<file path="src/rtl/guess_pkg.sv">
// Shared definitions for the bulls-and-cows game core.
//   KEY_*       : keypad codes with a special meaning (digits are 0-9)
//   phase_e     : game phase encoding, also driven on the phase output
//   count_width : bits needed to hold a count from 0 to n inclusive
package guess_pkg;

    localparam logic [3:0] KEY_ENTER   = 4'hA;
    localparam logic [3:0] KEY_BACK    = 4'hB;
    localparam logic [3:0] KEY_RESTART = 4'hF;

    typedef enum logic [2:0] {
        PH_SET_SECRET = 3'd0,
        PH_GUESS      = 3'd1,
        PH_COMPARE    = 3'd2,
        PH_RESULT     = 3'd3,
        PH_WIN        = 3'd4,
        PH_LOSE       = 3'd5
    } phase_e;

    function automatic int count_width(input int n);
        return $clog2(n + 1);
    endfunction

endpackage

</file>
<file path="src/rtl/guess_scorer.sv">
// Iterative A/B scorer: one guess digit per cycle against the whole secret.
//   clk, rst      : clock, asynchronous active-low reset
//   clear         : synchronous abort, returns to idle with cleared accumulators
//   start         : begin scoring; secret/guess must be stable from the next cycle
//   secret, guess : NUM_DIGITS packed digits, slot i = [4i+3:4i]
//   busy          : scoring in progress (one cycle per digit)
//   done          : one-cycle pulse on the last step; a/b are final while done=1
//   a, b          : exact-position hits, wrong-position hits
module guess_scorer
    import guess_pkg::*;
#(
    parameter int NUM_DIGITS = 4
) (
    input  logic                                clk,
    input  logic                                rst,
    input  logic                                clear,
    input  logic                                start,
    input  logic [4*NUM_DIGITS-1:0]             secret,
    input  logic [4*NUM_DIGITS-1:0]             guess,
    output logic                                busy,
    output logic                                done,
    output logic [count_width(NUM_DIGITS)-1:0]  a,
    output logic [count_width(NUM_DIGITS)-1:0]  b
);

    localparam int            CW   = count_width(NUM_DIGITS);
    localparam logic [CW-1:0] ONE  = CW'(1);
    localparam logic [CW-1:0] LAST = CW'(NUM_DIGITS - 1);

    logic          busy_q, busy_d;
    logic [CW-1:0] idx_q, idx_d;
    logic [CW-1:0] a_acc_q, a_acc_d;
    logic [CW-1:0] b_acc_q, b_acc_d;

    logic [3:0]    g_dig;
    logic [CW-1:0] step_a, step_b, a_sum, b_sum;
    logic          last;

    always_comb begin
        g_dig  = guess[32'(idx_q)*4 +: 4];
        step_a = (g_dig == secret[32'(idx_q)*4 +: 4]) ? ONE : '0;
        step_b = '0;
        for (int unsigned j = 0; j < NUM_DIGITS; j++) begin
            if ((j != 32'(idx_q)) && (secret[j*4 +: 4] == g_dig))
                step_b = step_b + ONE;
        end
        a_sum = a_acc_q + step_a;
        b_sum = b_acc_q + step_b;
        last  = (idx_q == LAST);
    end

    // Final scores include the current step so the parent can load them on
    // the same edge that ends the last compare cycle.
    assign busy = busy_q;
    assign done = busy_q && last;
    assign a    = a_sum;
    assign b    = b_sum;

    always_comb begin
        busy_d  = busy_q;
        idx_d   = idx_q;
        a_acc_d = a_acc_q;
        b_acc_d = b_acc_q;
        if (clear) begin
            busy_d  = 1'b0;
            idx_d   = '0;
            a_acc_d = '0;
            b_acc_d = '0;
        end else if (start) begin
            busy_d  = 1'b1;
            idx_d   = '0;
            a_acc_d = '0;
            b_acc_d = '0;
        end else if (busy_q) begin
            a_acc_d = a_sum;
            b_acc_d = b_sum;
            if (last) busy_d = 1'b0;
            else      idx_d  = idx_q + ONE;
        end
    end

    always_ff @(posedge clk or negedge rst) begin
        if (!rst) begin
            busy_q  <= 1'b0;
            idx_q   <= '0;
            a_acc_q <= '0;
            b_acc_q <= '0;
        end else begin
            busy_q  <= busy_d;
            idx_q   <= idx_d;
            a_acc_q <= a_acc_d;
            b_acc_q <= b_acc_d;
        end
    end

endmodule

</file>
<file path="src/rtl/guess_game_engine.sv">
// Bulls-and-cows ("xAyB") game core: entry buffer, phase FSM, attempt count.
//   clk, rst          : clock, asynchronous active-low reset
//   key_valid/code    : debounced key strobe; 0-9 digit, A enter, B backspace,
//                       F restart, other codes ignored
//   entry_buf/cnt     : digits being typed (slot 0 = first typed) and count
//   phase             : guess_pkg::phase_e value
//   a_cnt/b_cnt       : last score, updated with a one-cycle result_valid
//   tries             : guesses scored since restart (saturating)
//   key_reject        : one-cycle pulse when a key is refused
//   win/lose          : decoded from phase
module guess_game_engine
    import guess_pkg::*;
#(
    parameter int NUM_DIGITS = 4,
    parameter int MAX_TRIES  = 10,
    parameter bit UNIQUE     = 1'b1
) (
    input  logic                                clk,
    input  logic                                rst,
    input  logic                                key_valid,
    input  logic [3:0]                          key_code,
    output logic [4*NUM_DIGITS-1:0]             entry_buf,
    output logic [count_width(NUM_DIGITS)-1:0]  entry_cnt,
    output logic [2:0]                          phase,
    output logic [count_width(NUM_DIGITS)-1:0]  a_cnt,
    output logic [count_width(NUM_DIGITS)-1:0]  b_cnt,
    output logic                                result_valid,
    output logic [7:0]                          tries,
    output logic                                key_reject,
    output logic                                win,
    output logic                                lose
);

    localparam int            CW   = count_width(NUM_DIGITS);
    localparam int            BW   = 4 * NUM_DIGITS;
    localparam logic [CW-1:0] ONE  = CW'(1);
    localparam logic [CW-1:0] FULL = CW'(NUM_DIGITS);

    phase_e        phase_q, phase_d;
    logic [BW-1:0] entry_q, entry_d;
    logic [BW-1:0] secret_q, secret_d;
    logic [BW-1:0] guess_q, guess_d;
    logic [CW-1:0] cnt_q, cnt_d;
    logic [CW-1:0] a_q, a_d;
    logic [CW-1:0] b_q, b_d;
    logic [7:0]    tries_q, tries_d;
    logic          rv_q, rv_d;
    logic          rej_q, rej_d;

    logic          restart, is_digit, full, dup;
    logic          score_start, score_busy, score_done;
    logic [CW-1:0] score_a, score_b;

    guess_scorer #(
        .NUM_DIGITS(NUM_DIGITS)
    ) u_scorer (
        .clk    (clk),
        .rst    (rst),
        .clear  (restart),
        .start  (score_start),
        .secret (secret_q),
        .guess  (guess_q),
        .busy   (score_busy),
        .done   (score_done),
        .a      (score_a),
        .b      (score_b)
    );

    always_comb begin
        restart  = key_valid && (key_code == KEY_RESTART);
        is_digit = (key_code <= 4'd9);
        full     = (cnt_q == FULL);
        dup      = 1'b0;
        for (int unsigned k = 0; k < NUM_DIGITS; k++) begin
            if ((k < 32'(cnt_q)) && (entry_q[k*4 +: 4] == key_code))
                dup = 1'b1;
        end
    end

    always_comb begin
        phase_d     = phase_q;
        entry_d     = entry_q;
        secret_d    = secret_q;
        guess_d     = guess_q;
        cnt_d       = cnt_q;
        a_d         = a_q;
        b_d         = b_q;
        tries_d     = tries_q;
        rv_d        = 1'b0;
        rej_d       = 1'b0;
        score_start = 1'b0;

        if (restart) begin
            phase_d  = PH_SET_SECRET;
            entry_d  = '0;
            secret_d = '0;
            guess_d  = '0;
            cnt_d    = '0;
            a_d      = '0;
            b_d      = '0;
            tries_d  = '0;
        end else begin
            unique case (phase_q)
                PH_SET_SECRET, PH_GUESS: begin
                    if (key_valid) begin
                        if (is_digit) begin
                            if (full || (UNIQUE && dup)) begin
                                rej_d = 1'b1;
                            end else begin
                                entry_d[32'(cnt_q)*4 +: 4] = key_code;
                                cnt_d = cnt_q + ONE;
                            end
                        end else if (key_code == KEY_BACK) begin
                            if (cnt_q == '0) begin
                                rej_d = 1'b1;
                            end else begin
                                entry_d[(32'(cnt_q)-1)*4 +: 4] = '0;
                                cnt_d = cnt_q - ONE;
                            end
                        end else if (key_code == KEY_ENTER) begin
                            if (!full) begin
                                rej_d = 1'b1;
                            end else begin
                                entry_d = '0;
                                cnt_d   = '0;
                                if (phase_q == PH_SET_SECRET) begin
                                    secret_d = entry_q;
                                    phase_d  = PH_GUESS;
                                end else begin
                                    guess_d     = entry_q;
                                    score_start = 1'b1;
                                    phase_d     = PH_COMPARE;
                                end
                            end
                        end
                    end
                end
                PH_COMPARE: begin
                    rej_d = key_valid;
                    if (score_done) begin
                        a_d     = score_a;
                        b_d     = score_b;
                        rv_d    = 1'b1;
                        tries_d = (tries_q == 8'hFF) ? tries_q : tries_q + 8'd1;
                        phase_d = PH_RESULT;
                    end else if (!score_busy) begin
                        // Scorer idle without finishing: never expected, recover to entry.
                        phase_d = PH_GUESS;
                    end
                end
                PH_RESULT: begin
                    rej_d = key_valid;
                    // tries_q already holds the incremented count here; WIN checked first.
                    if (a_q == FULL)
                        phase_d = PH_WIN;
                    else if ((MAX_TRIES != 0) && (32'(tries_q) == MAX_TRIES))
                        phase_d = PH_LOSE;
                    else
                        phase_d = PH_GUESS;
                end
                PH_WIN, PH_LOSE: begin
                    rej_d = key_valid;
                end
                default: begin
                    phase_d = PH_SET_SECRET;
                end
            endcase
        end
    end

    always_ff @(posedge clk or negedge rst) begin
        if (!rst) begin
            phase_q  <= PH_SET_SECRET;
            entry_q  <= '0;
            secret_q <= '0;
            guess_q  <= '0;
            cnt_q    <= '0;
            a_q      <= '0;
            b_q      <= '0;
            tries_q  <= '0;
            rv_q     <= 1'b0;
            rej_q    <= 1'b0;
        end else begin
            phase_q  <= phase_d;
            entry_q  <= entry_d;
            secret_q <= secret_d;
            guess_q  <= guess_d;
            cnt_q    <= cnt_d;
            a_q      <= a_d;
            b_q      <= b_d;
            tries_q  <= tries_d;
            rv_q     <= rv_d;
            rej_q    <= rej_d;
        end
    end

    assign entry_buf    = entry_q;
    assign entry_cnt    = cnt_q;
    assign phase        = phase_q;
    assign a_cnt        = a_q;
    assign b_cnt        = b_q;
    assign result_valid = rv_q;
    assign tries        = tries_q;
    assign key_reject   = rej_q;
    assign win          = (phase_q == PH_WIN);
    assign lose         = (phase_q == PH_LOSE);

endmodule

</file>
<file path="config.mk">
export PLATFORM = ihp-sg13g2
export DESIGN_NAME = guess_game_engine
export DESIGN_NICKNAME = d
export VERILOG_FILES = /design/src/rtl/guess_pkg.sv /design/src/rtl/guess_scorer.sv /design/src/rtl/guess_game_engine.sv
export SDC_FILE = /design/constraint.sdc
export NUM_CORES = 1
export LEC_CHECK = 0
export ABC_AREA = 0
export BUFFER_PORTS_ARGS = -buffer_cell sg13g2_buf_2
export CAP_MARGIN = 5
export CORE_MARGIN = 17
export CORE_UTILIZATION = 40
export DETAILED_ROUTE_END_ITERATION = 8
export MAX_ROUTING_LAYER = Metal4
export PLACE_DENSITY = 0.67
export SLEW_MARGIN = 20
export SYNTH_ARGS = -nofsm -noshare
export SYNTH_HDL_FRONTEND = slang
export SYNTH_SLANG_ARGS = --single-unit
</file>
<file path="constraint.sdc">
create_clock -name clk -period 2.4 [get_ports clk]
set_input_delay 0.24 -clock clk [delete_from_list [all_inputs] [get_ports clk]]
set_output_delay 0.24 -clock clk [all_outputs]
set_load 0.005 [all_outputs]
</file>
==> results of run 1 <==
-- per-stage QoR --
| stage | instances | util (%) |
|---|---|---|
| after floorplan | 579 | - |
| after global placement | 635 | 42.5 |
| after detailed placement | 635 | 42.5 |
| after CTS | 652 | 45.9 |
| after global routing | 652 | 45.9 |
| final | 652 | 45.9 |
-- worst paths after layout --
path                                to  slack [ps]
max reg2reg                   b_cnt[2]         210
max in group asynchronous     b_cnt[2]        1540
min in group asynchronous   key_reject         180
min                         key_reject         130
min reg2reg                guess_q[11]         300
max                           b_cnt[2]         210
-- layout make-up --
class,count,share of cell area [%]
multi-input combinational,439,45.2
sequential,80,38.5
timing repair buffer,102,8.12
clock buffer,17,7.37
inverter,14,0.785
-- state kept, by name (all words and copies together), names as in the netlist, 8 cells and up --
register   flops
entry_buf     16
guess_q       16
secret_q      16
tries          8
-- per-layer routing --
metal	GRT usage (%)	vias up	share of wire, %
Metal3	10.1	143	39
Metal4	0.105	0	4.3
Metal1	-	2199	-
Metal2	20.4	2032	57
Metal5	-	-	0
-- synthesized netlist by cell type, drive strengths merged, types with 8 or more instances --
library cell / n
nand2: 102
dfrbpq: 80
a21oi: 58
buf: 46
nor2: 44
o21ai: 26
xor2: 26
xnor2: 24
nor3: 21
mux2: 15
nand2b: 15
a21o: 14
inv: 14
and2: 13
nand3: 13
nor2b: 12
nor4: 9
a22oi: 8
mux4: 8
-- cells by family (layout without fill, tap and decap cells) --
| kind of cell | after synthesis | count (layout) |
|---|---|---|
| flops | 80 | 80 |
| buf+inv | 60 | 133 |
| mux | 23 | 23 |
| simple gates | 255 | 255 |
| compound gates | 111 | 111 |
| xor+xnor | 50 | 50 |
-- worst max-delay path: stages (launching register included) --
cell      delay [ps]
dfrbpq_1         290
buf_1            250
mux2_1           220
mux2_2           140
a221oi_1          80
nor4_2           330
and2_1           190
nand3_1          150
xnor2_1          140
xnor2_1          110
a21oi_1           90
nor2_1            70
-- where the power goes --
part | switching (uW) | internal [uW]
clock | 411 | 996
combinational | 604 | 600
sequential | 144 | 2060
==> metrics.md, run 1 <==
| Metric | Value |
|---|---|
| Outcome | complete, but fails checks |
| Failing checks | fanout limit |
| First-pass GRT wire length | roughly 29000 um |
| Clk sinks | 80 |
| Top_reg_cell synth | dfrbpq_1 |
| Final setup vio count | 0 |
| Pre-CTS setup slack | between 200 and 250 ps |
| Via density | between 6 and 7 |
| Max-slew violations | 0 |
| GRT Util Overall | 10.2% |
| Share of the clock period used by the worst path | 91.2% |
| GP Congestion | just over 0.6 |
| Post-cts resize count | 0 |
| Fmax | approximately 0.46 GHz |
| CP Launch Point | u_scorer.idx_q[1] |
| CP required | between 2000 and 3000 ps |
| Fill count | 1331 |
| Die width | approximately 180 um |
| CTS Buf Count | 17 |
| Worst slew pin tran | roughly 380 ps |
| Max Cap Viol | 0 |
| FF-to-FF Start | u_scorer.idx_q[1] |
| FF/Latch Area | 3920 um^2 |
| PnR worst setup slack | around 210 ps |
| Area delta synth->final | 12.0% |
| Hold Path Depth | 3 |
| Clk root buf | buf_8 |
| Post-Synthesis Net Count | 586 |
| Final net count | approximately 660 |
| Vias | about 4400 |
| Area post-placement | 9420 um^2 |
| Clk pin slew, worst setup/hold paths | 30 ps |
| Full die area | 34100 um^2 |
| WL Metal2 | between 10000 and 15000 um |
| Hold Path Class | input pin to flop |
| Detailed Place HPWL | approximately 14000 um |
| Post-Synthesis Cells | a little under 600 |
| Synth top area share | ~43% |
| Routed length on Metal3 | approximately 7000 um |
| Worst setup EP type | flop |
| Complex-gate fraction of the synthesized area | between 10% and 20% |
| FF-to-FF path depth | 11 |
| Drt wl/cell | between 20 and 30 um |
| Post-synthesis register bit count | 80 |
| Tapcells | 0 |
| Antenna viol nets, final | 0 |
| Worst Clk Skew | 5.15 ps |
| Sequential share of the synthesized area | a little over two fifths |
| Die H | between 150 and 200 um |
| Maximum vdd drop | 0.00698 V |
| Max clock buf depth | 2 |
| Syn Area/Cell | about 16 um^2 |
| Cts hold-fix bufs | 0 |
| Starting Density | between 40 and 50% |
| Share of layout cells above drive strength 1 | a little under an eighth |
| Largest net degree at the start of global routing | 17 |
| Rows | 39 |
| CP max FO | 8 |
| Total grt overflow | 0 |
| Yosys Warn Count | 1 |
| Power Density | around 470 nW/um^2 |
| Xor/xnor share of the synthesized area | under 10% |
| Leakage power | approximately 0.80 uW |
| First-pass DRT Iterations | 5 |
| Mux contribution to synthesized area | about 6.4% |
| Postcts setup bufs | 0 |
| Setup Crit Path Kind | flop to flop |
| RSZ-0062 raised after global routing | false |
| Worst hold margin | ~130 ps |
| Initial antenna violation count | 0 |
| Max-fanout violation count | 1 |
| Largest family of logic cells by synthesized area | simple AND/OR/NAND/NOR gates |
| Htree depth | 4 |
| Simple-Gate Fraction of Synth Area | about 24% |
| Min-delay src | key_valid |
| Distinct cells, synth | 36 |
| Drt drc | 0 |
| Dominant cell type by area after synthesis | dfrbpq_1 |
| Vias in the first global route | approximately 4300 |
| Starting DRT DRC Count | about 350 |
| Worst-Skew Late Latency | about 300 ps |
| Setup TNS | 0 ps |
| WL final | about 18000 um |
| Top cells by area, synth | dfrbpq_1, nand2_1, a21oi_1 |
| Ports | 47 |
| Post-synthesis cell area | 9080 um^2 |
| Cell area after layout | 10200 um^2 |
| I/O Buffers | 46 |
| Worst EP arrival | 2360 ps |
| Most frequent cells in the layout | nand2_1, dfrbpq_1, a21oi_1, buf_1, buf_2 |
| Final hold vios | 0 |
| CTS tree | done |
| Commonest non-fill, non-tap cell in the layout | nand2_1 |
| CP Launch Type | flop |
| Area of the multi-input gates | 4600 um^2 |
| Diodes inserted | 0 |
| Tot Pwr | about 4800 uW |
| Core box area | 22100 um^2 |
| Post-layout minimum cycle time | between 2000 and 2500 ps |
| Metal4 wire len | ~800 um |
| Slew margin rel. | 84.9% |
Power figures use the tool's default switching activity.
==> run 2, diff against run 1 <==
ABC_AREA = 1   (was 0)
REMOVE_ABC_BUFFERS = 1   (was not set)
==> run 2 against run 1 <==
Effect of this change: setup slack gained 53 ps; area after synthesis is 7.9% lower; wire length fell by 7.9%; largest cell class is now sequential cells; the run still ends with fanout limit unresolved; clock power hardly changed; first-iteration DRC count is 23% lower.
==> metrics.md, run 2 <==
| Metric | Value |
|---|---|
| Yosys Warn Count | 1 |
| Clk root buf | buf_8 |
| Post-synthesis register bit count | 80 |
| Worst EP arrival | roughly 2300 ps |
| Max stage delay cell, worst path | dfrbpq_1 |
| Vias in the first global route | approximately 4200 |
| Distinct cells, synth | 32 |
| I/O Buffers | 46 |
| Starting Density | between 40% and 50% |
| Max-fanout violation count | 1 |
| Ports | 47 |
| Commonest non-fill, non-tap cell in the layout | nand2_1 |
| Sw frac | 30.3% |
| Sequential share of the synthesized area | around 47% |
| Final net count | around 670 |
| Maximum vdd drop | around 0.0096 V |
| Count leader, synth | nand2_1 |
| Slack of the worst reg-to-reg path | 260 ps |
| GP Congestion | 0.666 |
| CP max FO | 8 |
| Vias | about 4200 |
| Rows | 37 |
| Internal | 4210 uW |
| Fmax | 0.468 GHz |
| RSZ-0062 raised after global routing | false |
| Max-slew violations | 0 |
| Post-cts resize count | 0 |
| Slowest stage delay, CP | approximately 310 ps |
| Post-synthesis cell area | 8370 um^2 |
| Post-Synthesis Cells | 585 |
| Clk pin slew, worst setup/hold paths | about 30 ps |
| Final setup vio count | 0 |
| Post-synth top cells | nand2_1, dfrbpq_1, o21ai_1, inv_1, nor2_1 |
| Detailed Place HPWL | ~13000 um |
| CP Launch Type | flop |
| Logic pwr share | a little under a third |
| R2R Path End | u_scorer.b_acc_q[2] |
| Total grt overflow | 0 |
| Clk sinks | 80 |
| Share of layout cells above drive strength 1 | about 16% |
| Worst Clk Skew | around 9.1 ps |
| Power Density | roughly 630 nW/um^2 |
| Most frequent cells in the layout | nand2_1, dfrbpq_1, o21ai_1, inv_1, buf_2 |
| CP required | approximately 2600 ps |
| CTS Buf Count | 17 |
| Starting DRT DRC Count | approximately 270 |
| Dominant cell type by area after synthesis | dfrbpq_1 |
| Tot Pwr | between 6000 and 7000 uW |
| Share of the clock period used by the worst path | between 80% and 90% |
| Top_reg_cell synth | dfrbpq_1 |
| CP cell instances | buf_1, nor2_2, nand2_1, nand2_1, nor2_2, nor2_2, nor2_1, nor2_1, nor2_1, nand3_1, nand2_1, nand2_2, nand2_2, nand2_2, nand2_2, xor2_1, nor2b_2, a21oi_2, nand2b_1, nand3_1, nand2_1 |
| Leakage power | just over 0.7 uW |
| FF-to-FF Start | u_scorer.idx_q[1] |
| Max clock buf depth | 2 |
| Cts hold-fix bufs | 0 |
| GRT Util Overall | under 10% |
| Via density | 6.39 |
| Switching pwr | 1830 uW |
| Slew margin rel. | approximately four fifths |
| Htree depth | 4 |
| Area delta synth->final | 14.0% |
| Setup Crit Path Kind | flop to flop |
| Initial antenna violation count | 0 |
| Drt wl/cell | 25.3 um |
| Tapcells | 0 |
| Worst setup EP type | flop |
| Routed length on Metal3 | approximately 7300 um |
| Core box area | around 20000 um^2 |
| Hold Path Class | input pin to asynchronous set/reset pin |
| Fill count | about 1200 |
| Antenna viol nets, final | 0 |
| Layout Utilization | between 40% and 50% |
| Syn Area/Cell | between 10 and 15 um^2 |
| Sequential Power Share | between 40% and 50% |
| Top cells by area, synth | dfrbpq_1, nand2_1, o21ai_1 |
| Full die area | 31900 um^2 |
| Max Cap Viol | 0 |
| Worst slew pin tran | ~470 ps |
| Post-layout minimum cycle time | 2140 ps |
| Failing checks | fanout limit |
| Die width | about 180 um |
| Largest net degree at the start of global routing | 17 |
| First-pass GRT wire length | about 27000 um |
| Clock power frac | between 20% and 30% |
| Diodes inserted | 0 |
| Drt drc | 0 |
| Postcts setup bufs | 0 |
| Top delay family on crit path | simple AND/OR/NAND/NOR gates |
| WL final | 16600 um |
| Final hold vios | 0 |
| Outcome | complete, but fails checks |
| Die H | 179 um |
| Metal4 wire len | approximately 730 um |
| CTS tree | done |
| First-pass DRT Iterations | 5 |
| Synth top area share | between 40% and 50% |
| Worst hold margin | 188 ps |
| Worst-Skew Late Latency | between 200 and 300 ps |
| Setup TNS | 0 ps |
| WL Metal2 | ~8600 um |
| Buf+Inv Stages, Crit Path | 1 |
| FF-to-FF path depth | 21 |
run 2: changes by cell type after synthesis, sizes merged, moves of 13 or more:
cell   before  now
mux2       15    0
inv        14   70
xor2       26    8
a21oi      58   21
nand2     102  132
o21ai      26   74
nand3      13   36
a21o       14    1
buf        46   23
and2       13    0
run 2: cells by family (layout without fill, tap and decap cells):
group,count (synthesis),after routing,synth area share (%)
xor gates and xnor gates,26,26,4.51
buffers and inverters,93,166,7.68
AOI/OAI and AO/OA,116,116,13.4
DFF,80,80,46.8
and+or+nand+nor,270,270,27.5
run 2: worst max path at each step:
stage | startpoint | to | slack, ps | depth (start not counted)
after CTS | u_scorer.idx_q[1] | u_scorer.b_acc_q[2] | 260 | 21
after global routing | u_scorer.idx_q[1] | u_scorer.b_acc_q[2] | 40 | 21
after detailed placement | u_scorer.idx_q[1] | b_cnt[2] | 290 | 21
after floorplan | key_code[1] | entry_buf[10] | 390 | 8
after global placement | u_scorer.idx_q[1] | b_cnt[2] | 330 | 17
final | u_scorer.idx_q[1] | u_scorer.b_acc_q[2] | 260 | 21
run 2: layout make-up:
class	instances	area [um^2]	area share [%]
Inverter	70	403	4.22
Clock buffer	17	749	7.86
Timing Repair Buffer	79	659	6.91
Sequential cell	80	3920	41.1
Multi-Input combinational cell	412	3810	39.9
run 2: power groups by stage:
stage | clock, uW | sequential [uW] | combinational [uW]
after global routing | 1470 | 2780 | 2130
after CTS | 1430 | 2730 | 1910
after floorplan | 0 | 2660 | 1360
after detailed placement | 0 | 2740 | 1890
after global placement | 0 | 2740 | 1860
final | 1410 | 2720 | 1900
run 2: layer usage:
layer	track usage (%)	up-vias	part of all wire (%)
Metal5	-	-	0
Metal4	0.0847	0	4.4
Metal3	11.3	138	44
Metal2	18.0	1933	52
Metal1	-	2132	-
run 2: stage by stage:
| stage | setup slack [ps] | cell area [um^2] | cells |
|---|---|---|---|
| 5_1_grt | 43.6 | 9540 | 658 |
| 4_1_cts | 264 | 9540 | 658 |
| 6_report | 263 | 9540 | 658 |
| 2_1_floorplan | 392 | 8130 | 562 |
| 3_3_place_gp | 334 | 8790 | 641 |
| 3_5_place_dp | 294 | 8790 | 641 |
==> run 3, diff against run 2 <==
clock period = 2.5 ns   (was 2.4 ns; I/O delays follow)
==> run 3 against run 2 <==
Effect of this change: the run still ends with fanout limit unresolved; combinational power shrank 4%; first-iteration DRC count shrank 9.5%; global-route usage shrank 0.099 points; wire length shrank 0.37%; via count shrank 1.4%; setup slack gained 63 ps; critical path depth is the same; core utilization is essentially flat; hold slack gained 12 ps; flip-flop and latch count is the same; maximum frequency shrank 1.7%; critical path type unchanged.
==> metrics.md, run 3 (synthesis results as in run 2) <==
| Metric | Value |
|---|---|
| Final hold vios | 0 |
| CP Launch Point | u_scorer.idx_q[0] |
| Antenna viol nets, final | 0 |
| Tapcells | 0 |
| Failing checks | fanout limit |
| CP cell instances | buf_1, nor2_2, nand2_1, nand2_1, nor2_2, nor2_2, nor2_1, nor2_1, nor2_1, nand3_1, nand2_1, nand2_2, nand2_2, nand2_2, nand2_2, xor2_1, nor2b_2, a21oi_2, nand2b_1, nand3_1, nand2_1 |
| CTS tree | done |
| Detailed Place HPWL | around 13000 um |
| Die width | about 180 um |
| Worst slew pin tran | around 550 ps |
| Power Density | between 600 and 700 nW/um^2 |
| Vias in the first global route | 4119 |
| Max Cap Viol | 0 |
| Clk root buf | buf_8 |
| Worst setup EP type | flop |
| WL final | 16600 um |
| CP max FO | 8 |
| Largest net degree at the start of global routing | 17 |
| Final setup vio count | 0 |
| Fill count | 1201 |
| Buf+Inv Stages, Crit Path | 1 |
| Worst Clk Skew | ~8.7 ps |
| Postcts setup bufs | 0 |
| Die H | approximately 180 um |
| Metal4 wire len | 787 um |
| GRT Util Overall | between 9 and 10% |
| Slew margin rel. | between 70 and 80% |
| Core box area | approximately 20000 um^2 |
| Ports | 47 |
| Rows | 37 |
| Hold Path Class | input pin to asynchronous set/reset pin |
| Max-fanout violation count | 1 |
| Routed length on Metal3 | 7160 um |
| Final net count | about 670 |
| Diodes inserted | 0 |
| Clk sinks | 80 |
| Cell area after layout | between 9000 and 10000 um^2 |
| CP Launch Type | flop |
| Slowest stage delay, CP | 270 ps |
| Top delay family on crit path | simple AND/OR/NAND/NOR gates |
| Max-slew violations | 0 |
| CTS Buf Count | 17 |
| First-pass DRT Iterations | 5 |
| Setup TNS | 0 ps |
| First-pass GRT wire length | 26300 um |
| Outcome | complete, but fails checks |
| Max clock buf depth | 2 |
| Vias | slightly above 4000 |
| Maximum vdd drop | 0.00852 V |
| WL Metal2 | approximately 8600 um |
| Leakage power | between 0.7 and 0.8 uW |
| Initial antenna violation count | 0 |
| FF-to-FF Start | u_scorer.idx_q[0] |
| Starting Density | between 40% and 50% |
| Cts hold-fix bufs | 0 |
| Share of the clock period used by the worst path | ~87% |
| CP required | 2680 ps |
| Area delta synth->final | 14.0% |
| GP Congestion | between 0.6 and 0.7 |
| Via density | 6.30 |
| Starting DRT DRC Count | 247 |
| Full die area | between 30000 and 40000 um^2 |
| Drt wl/cell | roughly 25 um |
| Clk pin slew, worst setup/hold paths | ~30 ps |
| Max stage delay cell, worst path | dfrbpq_1 |
| Most frequent cells in the layout | nand2_1, dfrbpq_1, o21ai_1, inv_1, buf_2 |
| Total grt overflow | 0 |
| Post-cts resize count | 0 |
| Worst-Skew Late Latency | approximately 300 ps |
| Post-layout minimum cycle time | 2170 ps |
| Area post-placement | approximately 9000 um^2 |
| I/O Buffers | 46 |
| RSZ-0062 raised after global routing | false |
| Worst EP arrival | 2350 ps |
| Htree depth | 4 |
| Share of layout cells above drive strength 1 | about 16% |
| Layout Utilization | a little under half |
| Commonest non-fill, non-tap cell in the layout | nand2_1 |
| Setup Crit Path Kind | flop to flop |
| Drt drc | 0 |
| Fmax | ~0.46 GHz |
run 3: cell types whose count changed in the layout (fill, tap and decap cells not counted):
cell,before,now
buf_1,32,31
buf_2,47,48
run 3: layout make-up:
cell class	instances	area [um^2]	area share (%)
inverter	70	403	4.22
multi-input combinational	412	3810	39.9
timing repair buffer	79	660	6.92
clock buffer	17	749	7.86
sequential	80	3920	41.1
run 3: worst reg2reg max path, stage by stage, from the launching register on:
cell,delay [ps]
dfrbpq_1,270
buf_1,200
nor2_2,140
nand2_1,60
nand2_1,70
nor2_2,140
nor2_2,90
nor2_1,80
nor2_1,40
nor2_1,60
nand3_1,120
nand2_1,80
nand2_2,50
nand2_2,40
nand2_2,50
nand2_2,30
xor2_1,150
nor2b_2,80
a21oi_2,90
nand2b_1,100
nand3_1,90
nand2_1,40
run 3: power by group:
group          switching [uW]  total [uW]  internal [uW]
clock network             412        1370            956
logic                    1060        1820            753
registers                 279        2610           2330
total                    1760        5800           4040
run 3: routing by layer:
layer	up-vias	share of wire [%]	GRT usage, %
Metal4	0	4.8	0.0847
Metal1	2135	-	-
Metal2	1883	52	17.8
Metal3	125	43	11.2
Metal5	-	0	-
run 3: worst paths after layout:
check / endpoint / slack (ps) / cells after the start
setup / recovery: b_cnt[2] / 330 / 21
hold / removal: tries[2] / 200 / 1
setup reg to reg: b_cnt[2] / 330 / 21
hold reg to reg: guess_q[13] / 290 / 2
max in group asynchronous: guess_q[5] / 1610 / 4
min in group clk: key_reject / 280 / 5
run 3: through the flow:
stage / hold slack (ps) / worst slack, ps / instances / power [uW]
detailed placement: 284 / 362 / 641 / 4440
finish: 200 / 327 / 658 / 5800
CTS: 193 / 341 / 658 / 5830
global route: 201 / 94.4 / 658 / 6100
floorplan: 266 / 482 / 562 / 3860
global placement: 281 / 416 / 641 / 4390
